## config.mk

```make
export PLATFORM = asap7
export DESIGN_NAME = wb_port_arbiter_flat
export DESIGN_NICKNAME = d
export VERILOG_FILES = /design/src/rtl/wb_port_arbiter_if.sv /design/src/rtl/wb_port_arbiter.sv /design/src/flat_wrapper.sv
export SDC_FILE = /design/constraint.sdc
export NUM_CORES = 1
export LEC_CHECK = 0
export BUFFER_PORTS_ARGS = -buffer_cell BUFx3_ASAP7_75t_R
export CAP_MARGIN = 20
export CORE_UTILIZATION = 50
export CORNER = TC
export DETAILED_ROUTE_END_ITERATION = 10
export PLACE_DENSITY_LB_ADDON = 0.05
export REMOVE_ABC_BUFFERS = 1
export SKIP_CTS_REPAIR_TIMING = 1
export SYNTH_ARGS = -nofsm -noshare
export SYNTH_HDL_FRONTEND = slang
export SYNTH_SLANG_ARGS = --single-unit
```

## constraint.sdc

```tcl
# times in ps, capacitances in fF
create_clock -name clk -period 700 [get_ports clk]
set_input_delay 140 -clock clk [delete_from_list [all_inputs] [get_ports clk]]
set_output_delay 140 -clock clk [all_outputs]
set_load 1 [all_outputs]
```

## src/rtl/wb_port_arbiter_if.sv

```systemverilog
// Write-back port bundle: ALU and load-return requests in, registered register-file write out.
// master = request side / register file, slave = the arbiter.
interface wb_port_arbiter_if #(
   parameter int DATA_W = 32,
   parameter int ADDR_W = 5
);
   logic              alu_valid;
   logic [ADDR_W-1:0] alu_rd;
   logic [DATA_W-1:0] alu_data;
   logic              alu_ready;
   logic              mem_valid;
   logic [ADDR_W-1:0] mem_rd;
   logic [DATA_W-1:0] mem_data;
   logic              buf_full;
   logic              overflow;
   logic              rf_we;
   logic [ADDR_W-1:0] rf_waddr;
   logic [DATA_W-1:0] rf_wdata;

   modport master (
      output alu_valid, alu_rd, alu_data, mem_valid, mem_rd, mem_data,
      input  alu_ready, buf_full, overflow, rf_we, rf_waddr, rf_wdata
   );

   modport slave (
      input  alu_valid, alu_rd, alu_data, mem_valid, mem_rd, mem_data,
      output alu_ready, buf_full, overflow, rf_we, rf_waddr, rf_wdata
   );
endinterface

```

## src/rtl/wb_port_arbiter.sv

```systemverilog
// Register-file write-port arbiter: buffered in-order load returns take priority over ALU results.
// Define WB_ARB_FAIR_EN to bound how many load grants may pass a waiting ALU result.
module wb_port_arbiter #(
   parameter int DATA_W       = 32,
   parameter int ADDR_W       = 5,
   parameter int DEPTH        = 4,
   parameter int MAX_LOAD_RUN = 4
) (
   input  logic             clk,
   input  logic             reset,
   wb_port_arbiter_if.slave bus
);
   localparam int PTR_W = $clog2(DEPTH);
   localparam logic [PTR_W:0] FULL_CNT = (PTR_W + 1)'(DEPTH);
   localparam logic [PTR_W:0] ONE_CNT  = (PTR_W + 1)'(1);

   typedef enum logic {IDLE, DRAIN} state_t;

   state_t            r_state, w_state_nxt;
   logic [ADDR_W-1:0] r_buf_rd   [DEPTH];
   logic [DATA_W-1:0] r_buf_data [DEPTH];
   logic [PTR_W-1:0]  r_rd_ptr, r_wr_ptr;
   logic [PTR_W:0]    r_count, w_count_nxt;
   logic              r_buf_full, r_overflow;
   logic              r_rf_we;
   logic [ADDR_W-1:0] r_rf_waddr;
   logic [DATA_W-1:0] r_rf_wdata;

   logic              w_empty, w_override, w_pop, w_bypass, w_alu_grant;
   logic              w_push, w_drop, w_push_ok, w_grant;
   logic [ADDR_W-1:0] w_g_rd;
   logic [DATA_W-1:0] w_g_data;

   assign w_empty       = (r_state == IDLE);
   assign bus.alu_ready = w_override | (w_empty & ~bus.mem_valid);
   assign w_pop         = ~w_empty & ~w_override;
   assign w_bypass      = w_empty & bus.mem_valid & ~w_override;
   assign w_alu_grant   = bus.alu_valid & bus.alu_ready;
   // A load not taken this cycle goes to the tail; it is lost only if the tail has no room.
   assign w_push        = bus.mem_valid & ~w_bypass;
   assign w_drop        = w_push & (r_count == FULL_CNT) & ~w_pop;
   assign w_push_ok     = w_push & ~w_drop;

`ifdef WB_ARB_FAIR_EN
   localparam int RUN_W = $clog2(MAX_LOAD_RUN + 1);
   localparam logic [RUN_W-1:0] RUN_MAX = RUN_W'(MAX_LOAD_RUN);

   logic [RUN_W-1:0] r_run;

   assign w_override = bus.alu_valid & (r_run == RUN_MAX);

   always_ff @(posedge clk or negedge reset) begin
      if (!reset)                            r_run <= '0;
      else if (!bus.alu_valid || w_alu_grant) r_run <= '0;
      else if (w_pop || w_bypass)            r_run <= r_run + 1'b1;
   end
`else
   assign w_override = 1'b0;
`endif

   // NOTE: every variable gets a default before the priority chain, so no latch is inferred.
   always_comb begin
      w_grant  = 1'b1;
      w_g_rd   = bus.alu_rd;
      w_g_data = bus.alu_data;
      if (w_pop) begin
         w_g_rd   = r_buf_rd[r_rd_ptr];
         w_g_data = r_buf_data[r_rd_ptr];
      end else if (w_bypass) begin
         w_g_rd   = bus.mem_rd;
         w_g_data = bus.mem_data;
      end else if (!w_alu_grant) begin
         w_grant  = 1'b0;
      end
   end

   always_comb begin
      w_state_nxt = r_state;
      case (r_state)
         IDLE:    if (w_push_ok) w_state_nxt = DRAIN;
         DRAIN:   if (w_pop && !w_push_ok && r_count == ONE_CNT) w_state_nxt = IDLE;
         default: w_state_nxt = IDLE;
      endcase
   end

   always_comb begin
      w_count_nxt = r_count;
      case ({w_push_ok, w_pop})
         2'b10:   w_count_nxt = r_count + 1'b1;
         2'b01:   w_count_nxt = r_count - 1'b1;
         default: w_count_nxt = r_count;
      endcase
   end

   // NOTE: state registers use non-blocking assignments so every flop samples pre-edge values.
   always_ff @(posedge clk or negedge reset) begin
      if (!reset) begin
         r_state    <= IDLE;
         r_count    <= '0;
         r_rd_ptr   <= '0;
         r_wr_ptr   <= '0;
         r_buf_full <= 1'b0;
         r_overflow <= 1'b0;
      end else begin
         r_state    <= w_state_nxt;
         r_count    <= w_count_nxt;
         r_buf_full <= (w_count_nxt == FULL_CNT);
         if (w_pop)     r_rd_ptr   <= r_rd_ptr + 1'b1;
         if (w_push_ok) r_wr_ptr   <= r_wr_ptr + 1'b1;
         if (w_drop)    r_overflow <= 1'b1;
      end
   end

   // NOTE: buffer storage has no reset; pointers and occupancy alone decide which entries are live.
   always_ff @(posedge clk) begin
      if (w_push_ok) begin
         r_buf_rd[r_wr_ptr]   <= bus.mem_rd;
         r_buf_data[r_wr_ptr] <= bus.mem_data;
      end
   end

   // Writes to x0 still consume the grant but never raise the enable.
   always_ff @(posedge clk or negedge reset) begin
      if (!reset) begin
         r_rf_we    <= 1'b0;
         r_rf_waddr <= '0;
         r_rf_wdata <= '0;
      end else begin
         r_rf_we <= w_grant & (w_g_rd != '0);
         if (w_grant) begin
            r_rf_waddr <= w_g_rd;
            r_rf_wdata <= w_g_data;
         end
      end
   end

   assign bus.buf_full = r_buf_full;
   assign bus.overflow = r_overflow;
   assign bus.rf_we    = r_rf_we;
   assign bus.rf_waddr = r_rf_waddr;
   assign bus.rf_wdata = r_rf_wdata;
endmodule

```

## src/flat_wrapper.sv

```systemverilog
// flat-port wrapper written by rule: the top's interface ports become plain ports
module wb_port_arbiter_flat 
#(
   parameter int DATA_W       = 32,
   parameter int ADDR_W       = 5,
   parameter int DEPTH        = 4,
   parameter int MAX_LOAD_RUN = 4
)
  (clk, reset, bus_alu_valid, bus_alu_rd, bus_alu_data, bus_mem_valid, bus_mem_rd, bus_mem_data, bus_alu_ready, bus_buf_full, bus_overflow, bus_rf_we, bus_rf_waddr, bus_rf_wdata);
  wb_port_arbiter_if #(.DATA_W(DATA_W), .ADDR_W(ADDR_W)) bus_i ();
  input  logic clk;
  input  logic reset;
  input wire logic [$bits(bus_i.alu_valid)-1:0] bus_alu_valid;
  input wire logic [$bits(bus_i.alu_rd)-1:0] bus_alu_rd;
  input wire logic [$bits(bus_i.alu_data)-1:0] bus_alu_data;
  input wire logic [$bits(bus_i.mem_valid)-1:0] bus_mem_valid;
  input wire logic [$bits(bus_i.mem_rd)-1:0] bus_mem_rd;
  input wire logic [$bits(bus_i.mem_data)-1:0] bus_mem_data;
  output wire logic [$bits(bus_i.alu_ready)-1:0] bus_alu_ready;
  output wire logic [$bits(bus_i.buf_full)-1:0] bus_buf_full;
  output wire logic [$bits(bus_i.overflow)-1:0] bus_overflow;
  output wire logic [$bits(bus_i.rf_we)-1:0] bus_rf_we;
  output wire logic [$bits(bus_i.rf_waddr)-1:0] bus_rf_waddr;
  output wire logic [$bits(bus_i.rf_wdata)-1:0] bus_rf_wdata;
  assign bus_i.alu_valid = bus_alu_valid;
  assign bus_i.alu_rd = bus_alu_rd;
  assign bus_i.alu_data = bus_alu_data;
  assign bus_i.mem_valid = bus_mem_valid;
  assign bus_i.mem_rd = bus_mem_rd;
  assign bus_i.mem_data = bus_mem_data;
  assign bus_alu_ready = bus_i.alu_ready;
  assign bus_buf_full = bus_i.buf_full;
  assign bus_overflow = bus_i.overflow;
  assign bus_rf_we = bus_i.rf_we;
  assign bus_rf_waddr = bus_i.rf_waddr;
  assign bus_rf_wdata = bus_i.rf_wdata;
  wb_port_arbiter #(.DATA_W(DATA_W), .ADDR_W(ADDR_W), .DEPTH(DEPTH), .MAX_LOAD_RUN(MAX_LOAD_RUN)) u_core (.clk(clk), .reset(reset), .bus(bus_i));
endmodule
```

# --- Word level (Yosys, flattened, before mapping) ---
# Memory sizes are Yosys's and may differ from the RTL's.
# Index checks and enable logic that the tools add are counted.
word_totals:
  regBits: 48
  latch_bits: 0
  ramBits: 148
  rom_bits: 0
  out_inout_bits: 41
  n_memories: 2
mem_list:
  columns: ["name", "words", "word_bits", "read_ports", "rd_clocked_by_memory_dff", "wr", "line", "rtl"]
  rows:
  - ["u_core.r_buf_data", 4, 32, 1, 0, 1, "wb_port_arbiter.sv:21", "logic [DATA_W-1:0] r_buf_data [DEPTH];"]
  - ["u_core.r_buf_rd", 4, 5, 1, 0, 1, "wb_port_arbiter.sv:20", "logic [ADDR_W-1:0] r_buf_rd [DEPTH];"]
classes:
  add_sub_neg: 4
  multipliers: 0
  div_mod_pow: 0
  order_cmp: 0
  eq_ne: 5
  shift: 0
  muxes: 12
  n_bitwise: 12
  reduce_logical: 4
ops:
  columns: ["cell", "count"]
  rows:
  - ["32-bit two-way mux", 2]
  - ["5-bit two-way mux", 2]
  - ["1-bit AND", 8]
  - ["3-bit == test (second input constant)", 2]
  - ["1-bit two-way mux", 6]
  - ["3-bit case mux with 2 select lines", 1]
  - ["5-bit nonzero test", 1]
  - ["2-bit by 1-bit adder with 2-bit output (second input constant)", 2]
  - ["1-bit NOT", 4]
  - ["3-bit by 1-bit adder with 3-bit output (second input constant)", 1]
  - ["3-bit by 1-bit == test with 1-bit output (second input constant)", 1]
  - ["3-bit by 1-bit subtractor with 3-bit output (second input constant)", 1]
  - ["2-bit by 1-bit == test with 1-bit output (second input constant)", 1]
  - ["2-bit == test (second input constant)", 1]
  - ["1-bit logical AND", 2]
  - ["1-bit case mux with 2 select lines", 1]
  - ["1-bit zero test", 1]

# --- Longest topological paths before layout ---
# Gate-level depths: netlist (run 1).
depth:
  word_depth: 13
  ltp_mapped: 8
  depth_no_buf: 5

# --- Worst setup path after synthesis (run 1) ---
# OpenSTA, ideal clock, no wires.
synth_timing:
  path_kind: "input -> output"
  start: "input port bus_mem_valid"
  end: "output port bus_alu_ready"
  arrival_ps: 238.9
  required_ps: 560.0
  slack_ps: 321.1
  stages: 4
  n_path_buf: 2
  cell_sequence: "INVx1 > BUFx2 > BUFx2 > AND2x2"
synth_between:
  elab_chain_cells: 2
synth_rtl:
  columns: ["item", "line", "rtl"]
  rows:
  - ["from (decl)", "flat_wrapper.sv:16", "input wire logic [$bits(bus_i.mem_valid)-1:0] bus_mem_valid;"]
  - ["1-bit NOT", "wb_port_arbiter.sv:35", "assign bus.alu_ready = w_override | (w_empty & ~bus.mem_valid);"]
  - ["1-bit AND", "wb_port_arbiter.sv:35", null]
  - ["to (decl)", "flat_wrapper.sv:19", "output wire logic [$bits(bus_i.alu_ready)-1:0] bus_alu_ready;"]
# Every way passes these cells.

# --- Worst setup path in the final report (run 1) ---
# Ends and elaborated chain as after synthesis.

==> results.md, run 1 <==
* Status: complete, no violations
* Wire per inst at 2.11 um
* Synth Warn # at 1
* CTS tree: done
* Mapped Area at 135 um^2
* Via density at 7.03
* Seq/Total Area, Yosys at 45.2%
* Final worst-path cycle share at 66.0%
* Required time worst endpoint at 560 ps
* Routed wire length at 2.70 mm
* CP Class: input port to output port
* DRC at 0
* GRT Util Overall at 9.58%
* Critical Path Source Type: input port
* Crit. End Element: output port
* Share of cells above drive strength 1 at 32.2%
* Layout Nets at 1226
* Vias in the first global route at 8321
* Placed cells at 1249
* Fin worst setup slack at 238 ps
* Routed via count at 9002
* Setup TNS at 0 ps
* Layout Skew at 7.54 ps
* Die Width at 18.4 um
* Max_cap viols at 0
* Design Area, Final at 151 um^2
* Filler Cell Count at 1503
* Pwr Density at 4280 nW/um^2
* Syn Inst Count at 1032
* DRT iter0 DRCs at 192
* Seq cells post-synth at 195
* Fmax at 2170 MHz
* Critical Path Fanout Max at 43
* Final-report hold violation count at 0
* ANT nets after route at 0
* RSZ-0062 raised after global routing: no
* CTS Buf Count at 17
* Clk buf depth at 2
* CTS root buf: BUFx4
* Post-synthesis cell type count at 29
* Clk slew on worst S/H paths at 18 ps
* DIE HEIGHT at 18.4 um
* Die area at 340 um^2
* Worst path arrival time at 322 ps
* Placer Congestion at 0.526
* Detailed Place HPWL at 1.65 mm
* Tmin final at 462 ps
* Relative slew margins at 26.3%
* Static leakage at 139 nW
* Final setup viols at 0
* Final Non-Filler Cells at 1281
* Largest net degree at the start of global routing at 98
* Worst Hold Class: flop to flop
* Port buffer count at 117
* Drt first pass iters at 4
* Worst Max-Slew Pin Slew at 236 ps
* Total power draw at 645 uW
* Synthesized area per cell at 0.131 um^2
* Post-synth top area share at 32.0%
* Antenna fix cells at 0
* Worst skew pair latency at 87 ps
* First-pass GRT wire length at 4.22 mm
* Cell taking the most area after synthesis: DFFHQNx1
* CORE AREA at 265 um^2
* FP Rows at 60
* DP Area at 145 um^2
* Ports at 119
* Fin. max-slew vios at 0
* Multi-input gate area at 62.2 um^2
* Register Area at 61.0 um^2
* IR drop worst, VDD at 1.74 mV
* Htree depth at 4
* Initial Utilization at 50.9%
* Clock Sinks at 195
* Top cells by area, synth: DFFHQNx1 (32%), DFFASRHQNx1 (13%), AO21x1 (13%)
* Area Overhead vs Synth at 11.6%
* Placement Setup Slack at 209 ps
* Global route overflow at 0
[stage by stage]
| step | util (%) | hold WS [ps] |
|---|---|---|
| floorplan | - | 56.0 |
| global placement | 54.6 | 58.2 |
| detailed placement | 54.6 | 58.9 |
| CTS | 56.9 | 58.3 |
| global route | 56.9 | 60.4 |
| finish | 56.9 | 58.3 |
[Yosys cell counts]
cell type / number
AO21x1: 197
NOR2x1: 149
DFFHQNx1: 148
OA211x2: 100
INVx1: 99
BUFx2: 48
DFFASRHQNx1: 47
NAND2x1: 45
AND2x2: 43
OR2x2: 37
OR3x1: 23
AO21x2: 14
AOI21x1: 14
BUFx3: 11
BUFx6f: 11
OA21x2: 10
OAI21x1: 7
AND3x1: 5
XNOR2x2: 5
BUFx4f: 4
BUFx12f: 3
AO221x1: 2
AO222x2: 2
INVx2: 2
OR4x1: 2
NOR3x1: 1
TIEHIx1: 1
TIELOx1: 1
XOR2x2: 1
[cells by family after synthesis]
group / after synthesis / synth area share (%)
xor gates and xnor gates: 6 / 0.713
other: 2 / 0.0648
AOI/OAI and AO/OA: 346 / 25.5
DFF: 195 / 45.2
and+or+nand+nor: 305 / 19.8
buffers and inverters: 178 / 8.71
[final cells by class]
cell class	count	area share, %
multi-input combinational	657	41.3
sequential	195	40.5
timing repair buffer	128	7.62
inverter	101	2.95
clock buffer	19	2.42
tap	120	2.32
clock inverter	13	1.58
tie	48	1.39
[critical path: stages]
cell and delay, ps:
BUFx3 52, INVx1 26, BUFx3 41, AND2x2 30, BUFx3 19
[registers in the layout, summed over array words and instances, names as in the netlist]
register             flops
u_core.bus.rf_waddr      5
u_core.r_wr_ptr          2
u_core.bus.rf_we         1
u_core.bus.buf_full      1
u_core.bus.rf_wdata     32
u_core.r_count           3
u_core.r_state           1
u_core.r_rd_ptr          2
u_core.r_buf_data      128
u_core.r_buf_rd         20
[report_power, final]
group | internal [mW] | total, mW | leakage [nW] | switching [mW]
registers | 0.320 | 0.324 | 39.7 | 0.00398
clock network | 0.122 | 0.261 | 7.55 | 0.139
logic | 0.0339 | 0.0608 | 91.5 | 0.0268
[final timing paths]
check / endpoint / startpoint / depth (start not counted) / slack [ps]
setup / recovery: bus_alu_ready / bus_mem_valid / 5 / 238
setup reg to reg: u_core.bus.rf_wdata[22]$_DFFE_PN0P_ / u_core.r_rd_ptr[1]$_DFFE_PN0P_ / 6 / 273
hold / removal: u_core.bus.rf_wdata[8]$_DFFE_PN0P_ / u_core.bus.rf_wdata[8]$_DFFE_PN0P_ / 1 / 58
min in group asynchronous: u_core.r_rd_ptr[1]$_DFFE_PN0P_ / reset / 1 / 72
max in group asynchronous: u_core.bus.rf_wdata[18]$_DFFE_PN0P_ / reset / 1 / 578
hold reg to reg: u_core.bus.rf_wdata[8]$_DFFE_PN0P_ / u_core.bus.rf_wdata[8]$_DFFE_PN0P_ / 1 / 58
[metal layers]
layer / wire length (um) / vias to the layer above / track usage [%] / part of all wire (%)
M5: 68 / 0 / 2.27 / 2.5
M1: - / 3600 / - / -
M6: 0 / 0 / 0 / 0
M3: 1260 / 425 / 18.8 / 47
M2: 1160 / 4907 / 23.7 / 43
M7: 0 / - / 0 / 0
M4: 209 / 70 / 2.25 / 7.7
[layout by cell type (no fill, tap or decap)]
master,count
AO221x1,2
XOR2x2,1
XNOR2x2,5
AO222x2,2
OAI21x1,7
TIEHIx1,47
CKINVDCx6p67,1
OA21x2,10
NAND2x1,45
AND2x2,43
DFFASRHQNx1,47
INVx1,99
BUFx3,123
TIELOx1,1
DFFHQNx1,148
AND3x1,5
NOR2x1,149
NOR3x1,1
BUFx4,1
AOI21x1,14
OR3x1,23
BUFx2,1
AO21x1,197
CKINVDCx5p33,1
INVx3,1
OA211x2,100
BUFx6f,5
BUFx10,17
CKINVDCx8,2
INVx6,6
OR4x1,2
OR2x2,37
AO21x2,14
INVx2,2
INVx8,2
Note: power is estimated with default switching activity, not from simulation.
==> run 2, diff against run 1 <==
--- a/config.mk
+++ b/config.mk
@@ -5,6 +5,7 @@
 export SDC_FILE = /design/constraint.sdc
 export NUM_CORES = 1
 export LEC_CHECK = 0
+export ABC_AREA = 1
 export BUFFER_PORTS_ARGS = -buffer_cell BUFx3_ASAP7_75t_R
 export CAP_MARGIN = 20
 export CORE_UTILIZATION = 50
==> constraint.sdc (replaced) <==
# times in ps, capacitances in fF
create_clock -name clk -period 460 [get_ports clk]
set_input_delay 92 -clock clk [delete_from_list [all_inputs] [get_ports clk]]
set_output_delay 92 -clock clk [all_outputs]
set_load 1 [all_outputs]
==> run 2 against run 1 <==
Net effect: count of clock-buffer cells in the layout grew 1; design area shrank 0.46%; non-clock buffer count is the same; routed wire length shrank 2.0%; critical path depth shrank 1; sequential power grew 51%; utilization shrank 0.45 points; final cell count shrank 5.1%; global-route usage shrank 0.21 points; sequential cell count is the same; via count shrank 3.2%; total power grew 52%; critical endpoint unchanged; largest power group unchanged.
==> results.md, run 2 <==
* Status: complete, no violations (unchanged)
* Drt first pass iters at 3 (was 4)
* Routed wire length at 2.65 mm (was 2.70 mm)
* Initial Utilization at 51.0% (was 50.9%)
* Sw Share at 26.4% (was 26.3%)
* Antenna fix cells at 0 (unchanged)
* IR drop worst, VDD at 2.83 mV (was 1.74 mV)
* Wire per inst at 2.18 um (was 2.11 um)
* Layout Skew at 5.81 ps (was 7.54 ps)
* Port buffer count at 117 (unchanged)
* Via density at 7.16 (was 7.03)
* DIE HEIGHT at 18.5 um (was 18.4 um)
* Syn Inst Count at 964 (was 1032)
* Crit. End Element: output port (unchanged)
* Post-synth top area share at 31.8% (was 32.0%)
* Clock Sinks at 195 (unchanged)
* Worst reg-to-reg setup slack at 133 ps (was 273 ps)
* Layout Nets at 1161 (was 1226)
* Seq/Total Area, Yosys at 44.9% (was 45.2%)
* Post-synthesis cell type count at 32 (was 29)
* Area Overhead vs Synth at 10.6% (was 11.6%)
* DRT iter0 DRCs at 148 (was 192)
* Hold path depth at 3 (was 1)
* Critical Path Source Type: flop (was input port)
* WHS Endpoint: u_core.bus.rf_wdata[20]$_DFFE_PN0P_ (was u_core.bus.rf_wdata[8]$_DFFE_PN0P_)
* Routed via count at 8710 (was 9002)
* Share of cells above drive strength 1 at 22.5% (was 32.2%)
* Static leakage at 133 nW (was 139 nW)
* Clk slew on worst S/H paths at 21 ps (was 18 ps)
* Pwr Density at 6550 nW/um^2 (was 4280 nW/um^2)
* Required time worst endpoint at 368 ps (was 560 ps)
* Commonest non-fill, non-tap cell in the layout: AO21x1 (unchanged)
* Worst skew pair latency at 86 ps (was 87 ps)
* P_int at 723 uW (was 475 uW)
* Largest net degree at the start of global routing at 75 (was 98)
* CTS Buf Count at 17 (unchanged)
* Placement Setup Slack at 125 ps (was 209 ps)
* Setup TNS at 0 ps (unchanged)
* Final setup viols at 0 (unchanged)
* CP Class: flop to output port (was input port to output port)
* Sequential Power Share at 49.8% (was 50.1%)
* Placer Congestion at 0.532 (was 0.526)
* Critical Path Fanout Max at 36 (was 43)
* Worst hold start: bus_alu_data[20] (was u_core.bus.rf_wdata[8]$_DFFE_PN0P_)
* Final worst-path cycle share at 85.4%
* Clk buf depth at 2 (unchanged)
* Cell taking the most area after synthesis: DFFHQNx1 (unchanged)
* CORE AREA at 266 um^2 (was 265 um^2)
* Most frequent cells in the layout: AO21x1 (253), NOR2x1 (197), DFFHQNx1 (148) (was AO21x1 (197), NOR2x1 (149), DFFHQNx1 (148))
* DP Area at 144 um^2 (was 145 um^2)
* Ys async rst share at 24.1% (unchanged)
* Ports at 119 (unchanged)
* Relative slew margins at 36.4% (was 26.3%)
* Detailed Place HPWL at 1.55 mm (was 1.65 mm)
* Top-count cell post-synth: AO21x1 (unchanged)
* Max_cap viols at 0 (unchanged)
* Clock power frac at 41.2% (was 40.4%)
* Global route overflow at 0 (unchanged)
* GRT Util Overall at 9.37% (was 9.58%)
* RSZ-0062 raised after global routing: no (unchanged)
* CTS root buf: BUFx4 (unchanged)
* Synth Warn # at 1 (unchanged)
* CTS tree: done (unchanged)
* Seq cells post-synth at 195 (unchanged)
* Number of flip-flops in the largest register at 128 (unchanged)
* First-pass GRT wire length at 4.12 mm (was 4.22 mm)
* Die Width at 18.5 um (was 18.4 um)
* FP Rows at 60 (unchanged)
* Design Area, Final at 150 um^2 (was 151 um^2)
* Worst Max-Slew Pin Slew at 204 ps (was 236 ps)
* RR Endpoint: u_core.r_buf_data[3][4]$_DFFE_PP_ (was u_core.bus.rf_wdata[22]$_DFFE_PN0P_)
* Worst Hold Class: input port to flop (was flop to flop)
* Tmin final at 393 ps
* Final-report hold violation count at 0 (unchanged)
* Top cells by area, synth: DFFHQNx1 (32%), AO21x1 (16%), DFFASRHQNx1 (13%) (was DFFHQNx1 (32%), DFFASRHQNx1 (13%), AO21x1 (13%))
* Top post-synthesis cells by count: AO21x1 (253), NOR2x1 (197), DFFHQNx1 (148) (was AO21x1 (197), NOR2x1 (149), DFFHQNx1 (148))
* Largest Register: u_core.r_buf_data (unchanged)
* Fin worst setup slack at 67.3 ps (was 238 ps)
* Mapped Area at 136 um^2 (was 135 um^2)
* R2R cell count at 7 (was 6)
* Fmax at 2550 MHz
* DRC at 0 (unchanged)
* Fin. max-slew vios at 0 (unchanged)
* Vias in the first global route at 8026 (was 8321)
* P_sw at 259 uW (was 170 uW)
* R2r startpoint: u_core.r_state$_DFF_PN0_ (was u_core.r_rd_ptr[1]$_DFFE_PN0P_)
* Synthesized area per cell at 0.141 um^2 (was 0.131 um^2)
* Top_reg_cell synth: DFFHQNx1 (unchanged)
* Die area at 341 um^2 (was 340 um^2)
* Combinational power share at 9.0% (was 9.4%)
* ANT nets after route at 0 (unchanged)
* Post-layout util at 56.4% (was 56.9%)
* Htree depth at 4 (unchanged)
* Worst path arrival time at 301 ps (was 322 ps)
run 2: changes by cell type after synthesis, sizes merged, moves of 28 or more:
cell / change
OA211: -100
AOI221: +28
NAND2: -35
OR2: -36
AO21: +94
INV: -44
AND2: -37
NOR2: +51
run 2: worst max-delay path, cell delays in order, from the launching register on:
cell,delay [ps]
DFFASRHQNx1,86
INVx8,26
NOR2x2,19
BUFx6f,37
BUFx3,34
run 2: cell type report:
type | instances | area [um^2]
Timing Repair Buffer | 128 | 11.5
Inverter | 57 | 2.64
Tap cell | 120 | 3.50
Multi-Input combinational cell | 636 | 63.1
Tie cell | 48 | 2.10
Clock inverter | 12 | 2.20
Fill cell | 1421 | 116
Clock buffer | 20 | 3.99
Sequential cell | 195 | 61.0
run 2: through the flow:
step                cells  hold slack, ps  power (mW)
CTS                  1216            26.0       0.987
global placement     1184            70.3       0.595
detailed placement   1184            70.3       0.595
global route         1216            23.0        1.01
finish               1216            26.5       0.982
floorplan             936            68.8       0.547
run 2: how the worst max path moves through the flow:
stage / from / endpoint / slack (ps) / depth (start not counted)
6_report: u_core.r_state$_DFF_PN0_ / bus_alu_ready / 67 / 4
5_1_grt: u_core.r_state$_DFF_PN0_ / bus_alu_ready / 56 / 4
4_1_cts: u_core.r_state$_DFF_PN0_ / bus_alu_ready / 66 / 4
3_5_place_dp: bus_mem_valid / u_core.r_buf_data[3][9]$_DFFE_PP_ / 125 / 7
3_3_place_gp: bus_mem_valid / u_core.r_buf_data[3][9]$_DFFE_PP_ / 129 / 7
2_1_floorplan: u_core.r_rd_ptr[1]$_DFFE_PN0P_ / u_core.bus.rf_we$_DFF_PN0_ / -132 / 6
run 2: per-layer routing:
layer	GRT usage (%)	vias up	wire [um]
M1	-	3432	-
M5	2.46	0	75
M6	0	0	0
M3	18.3	393	1250
M4	2.32	77	177
M7	0	-	0
M2	22.9	4808	1150
run 2: power by group through the flow:
| stage | sequential [mW] | combinational [mW] | clock [mW] |
|---|---|---|---|
| after floorplan | 0.505 | 0.0416 | 0 |
| after global placement | 0.505 | 0.0895 | 0 |
| after detailed placement | 0.506 | 0.0893 | 0 |
| after CTS | 0.489 | 0.0896 | 0.408 |
| after global routing | 0.489 | 0.0938 | 0.423 |
| final | 0.489 | 0.0885 | 0.405 |
run 2: logic make-up (layout without fill, tap and decap cells):
logic type	Yosys count	count (layout)	share of synthesized area, %
AO/OA/AOI/OAI	399	399	30.1
XOR/XNOR	7	7	0.828
buffers and inverters	131	217	8.46
flip-flops	195	195	44.9
other	2	48	0.0645
AND/OR/NAND/NOR	230	230	15.6
==> run 3, diff against run 2 <==
--- a/config.mk
+++ b/config.mk
@@ -5,9 +5,9 @@
 export SDC_FILE = /design/constraint.sdc
 export NUM_CORES = 1
 export LEC_CHECK = 0
-export ABC_AREA = 1
 export BUFFER_PORTS_ARGS = -buffer_cell BUFx3_ASAP7_75t_R
 export CAP_MARGIN = 20
+export CORE_MARGIN = 1
 export CORE_UTILIZATION = 50
 export CORNER = TC
 export DETAILED_ROUTE_END_ITERATION = 10
==> run 3 against run 2 <==
Net effect: non-clock buffer count is 12 higher; total power is 0.43% higher; routed wire length is 2.2% higher; critical path type unchanged; highest routed layer unchanged.
==> results.md, run 3 (synthesis gave the netlist of run 1 again) <==
* Max_cap viols at 0 (unchanged)
* Crit. End Element: output port (unchanged)
* Clock Sinks at 195 (unchanged)
* IR drop worst, VDD at 2.79 mV (was 2.83 mV)
* Placer Congestion at 0.524 (was 0.532)
* Placed cells at 1261 (was 1184)
* Die area at 340 um^2 (was 341 um^2)
* Via density at 7.00 (was 7.16)
* DRT iter0 DRCs at 186 (was 148)
* Area Overhead vs Synth at 12.7% (was 10.6%)
* FP Rows at 60 (unchanged)
* Final-report hold violation count at 0 (unchanged)
* CORE AREA at 265 um^2 (was 266 um^2)
* Filler Cell Count at 1477 (was 1421)
* CTS tree: done (unchanged)
* Clk buf depth at 2 (unchanged)
* CTS root buf: BUFx4 (unchanged)
* Largest net degree at the start of global routing at 59 (was 75)
* Status: complete, no violations (unchanged)
* RSZ-0062 raised after global routing: no (unchanged)
* First-pass GRT wire length at 4.25 mm (was 4.12 mm)
* ANT nets after route at 0 (unchanged)
* DIE HEIGHT at 18.4 um (was 18.5 um)
* Die Width at 18.4 um (was 18.5 um)
* CP Class: flop to output port (unchanged)
* Initial Utilization at 50.9% (was 51.0%)
* Slowest cell on crit path: BUFx3 (was DFFASRHQNx1)
* Ports at 119 (unchanged)
* Layout Skew at 6.77 ps (was 5.81 ps)
* Global route overflow at 0 (unchanged)
* Tmin final at 390 ps (was 393 ps)
* Register Area at 61.0 um^2 (unchanged)
* Share of cells above drive strength 1 at 32.8% (was 22.5%)
* Worst path arrival time at 298 ps (was 301 ps)
* Htree depth at 4 (unchanged)
* CP dominant cell by count: BUFx3
* Worst Max-Slew Pin Slew at 163 ps (was 204 ps)
* Antenna fix cells at 0 (unchanged)
* Critical Path Source Type: flop (unchanged)
* R2r startpoint: u_core.r_state$_DFF_PN0_ (unchanged)
* Required time worst endpoint at 368 ps (about the same)
* Final Non-Filler Cells at 1292 (was 1216)
* Largest Register: u_core.r_buf_data (unchanged)
* Final worst-path cycle share at 84.8% (was 85.4%)
* Number of flip-flops in the largest register at 128 (unchanged)
* Setup TNS at 0 ps (unchanged)
* Relative slew margins at 49.1% (was 36.4%)
* Fmax at 2560 MHz (was 2550 MHz)
* Routed wire length at 2.71 mm (was 2.65 mm)
* Multi-input gate area at 62.2 um^2 (was 63.1 um^2)
* Layout Nets at 1238 (was 1161)
* Most frequent cells in the layout: AO21x1 (197), NOR2x1 (149), DFFHQNx1 (148) (was AO21x1 (253), NOR2x1 (197), DFFHQNx1 (148))
* Commonest non-fill, non-tap cell in the layout: AO21x1 (unchanged)
* Vias in the first global route at 8280 (was 8026)
* Critical Path Fanout Max at 58 (was 36)
* Clk slew on worst S/H paths at 19 ps (was 21 ps)
* Detailed Place HPWL at 1.70 mm (was 1.55 mm)
* Worst skew pair latency at 87 ps (was 86 ps)
* Drt first pass iters at 4 (was 3)
* Worst setup path startpoint: u_core.r_state$_DFF_PN0_ (unchanged)
* Family with the most delay on the worst path: buffers and inverters (unchanged)
* Routed via count at 9044 (was 8710)
* Port buffer count at 117 (unchanged)
* Static leakage at 142 nW (was 133 nW)
* Placement Setup Slack at 97.6 ps (was 125 ps)
* Worst path bufs/invs at 2 (was 3)
* CP peak stage delay at 67 ps (was 86 ps)
* Final setup viols at 0 (unchanged)
* Fin. max-slew vios at 0 (unchanged)
* CTS Buf Count at 17 (unchanged)
* Fin worst setup slack at 69.7 ps (was 67.3 ps)
* Wire per inst at 2.10 um (was 2.18 um)
* Pwr Density at 6480 nW/um^2 (was 6550 nW/um^2)
* Worst Hold Class: input port to asynchronous set/reset pin (was input port to flop)
* DRC at 0 (unchanged)
* Cell Chain, Critical Path: BUFx3 > AND2x2 > BUFx3 (was INVx8 > NOR2x2 > BUFx6f > BUFx3)
* Min Hold Slack at 24.7 ps (was 26.5 ps)
* GRT Util Overall at 9.68% (was 9.37%)
[run 3: through the flow]
stage,utilization (%),power (mW),area (um^2)
finish,57.4,0.986,152
global route,57.4,1.01,152
CTS,57.4,0.992,152
detailed placement,55.1,0.603,146
global placement,55.1,0.603,146
floorplan,-,0.554,130
[run 3: cell type report]
cell class              count  share of cell area [%]
clock buffers              20                    2.62
clock inverters            11                    1.40
inverters                 101                    2.92
multi-input cells         657                    40.9
flip-flops and latches    195                    40.1
well taps                 120                    2.30
tie cells                  48                    1.38
repair buffers            140                    8.47
[run 3: path summary, 6_finish.rpt]
| path | slack, ps | endpoint | depth (start not counted) |
|---|---|---|---|
| hold / removal | 25 | u_core.bus.rf_wdata[24]$_DFFE_PN0P_ | 1 |
| setup / recovery | 70 | bus_alu_ready | 3 |
| hold reg to reg | 57 | u_core.bus.rf_wdata[27]$_DFFE_PN0P_ | 1 |
| min in group clk | 26 | u_core.r_buf_data[0][1]$_DFFE_PP_ | 2 |
| max in group asynchronous | 389 | u_core.bus.rf_wdata[29]$_DFFE_PN0P_ | 1 |
| setup reg to reg | 94 | u_core.bus.rf_we$_DFF_PN0_ | 6 |
[run 3: power breakdown]
group	leakage (nW)	internal, mW	switching (mW)	total [mW]
sequential	39.7	0.487	0.00593	0.493
clock	7.63	0.197	0.204	0.401
combinational	94.8	0.0521	0.0407	0.0929
total	142	0.735	0.251	0.986
[run 3: layer usage]
| metal | routed length (um) | up-vias | GRT usage, % |
|---|---|---|---|
| M2 | 1220 | 4982 | 24.3 |
| M6 | 0 | 0 | 0 |
| M3 | 1250 | 363 | 18.7 |
| M7 | 0 | - | 0 |
| M1 | - | 3623 | - |
| M5 | 77 | 0 | 2.36 |
| M4 | 159 | 76 | 2.19 |
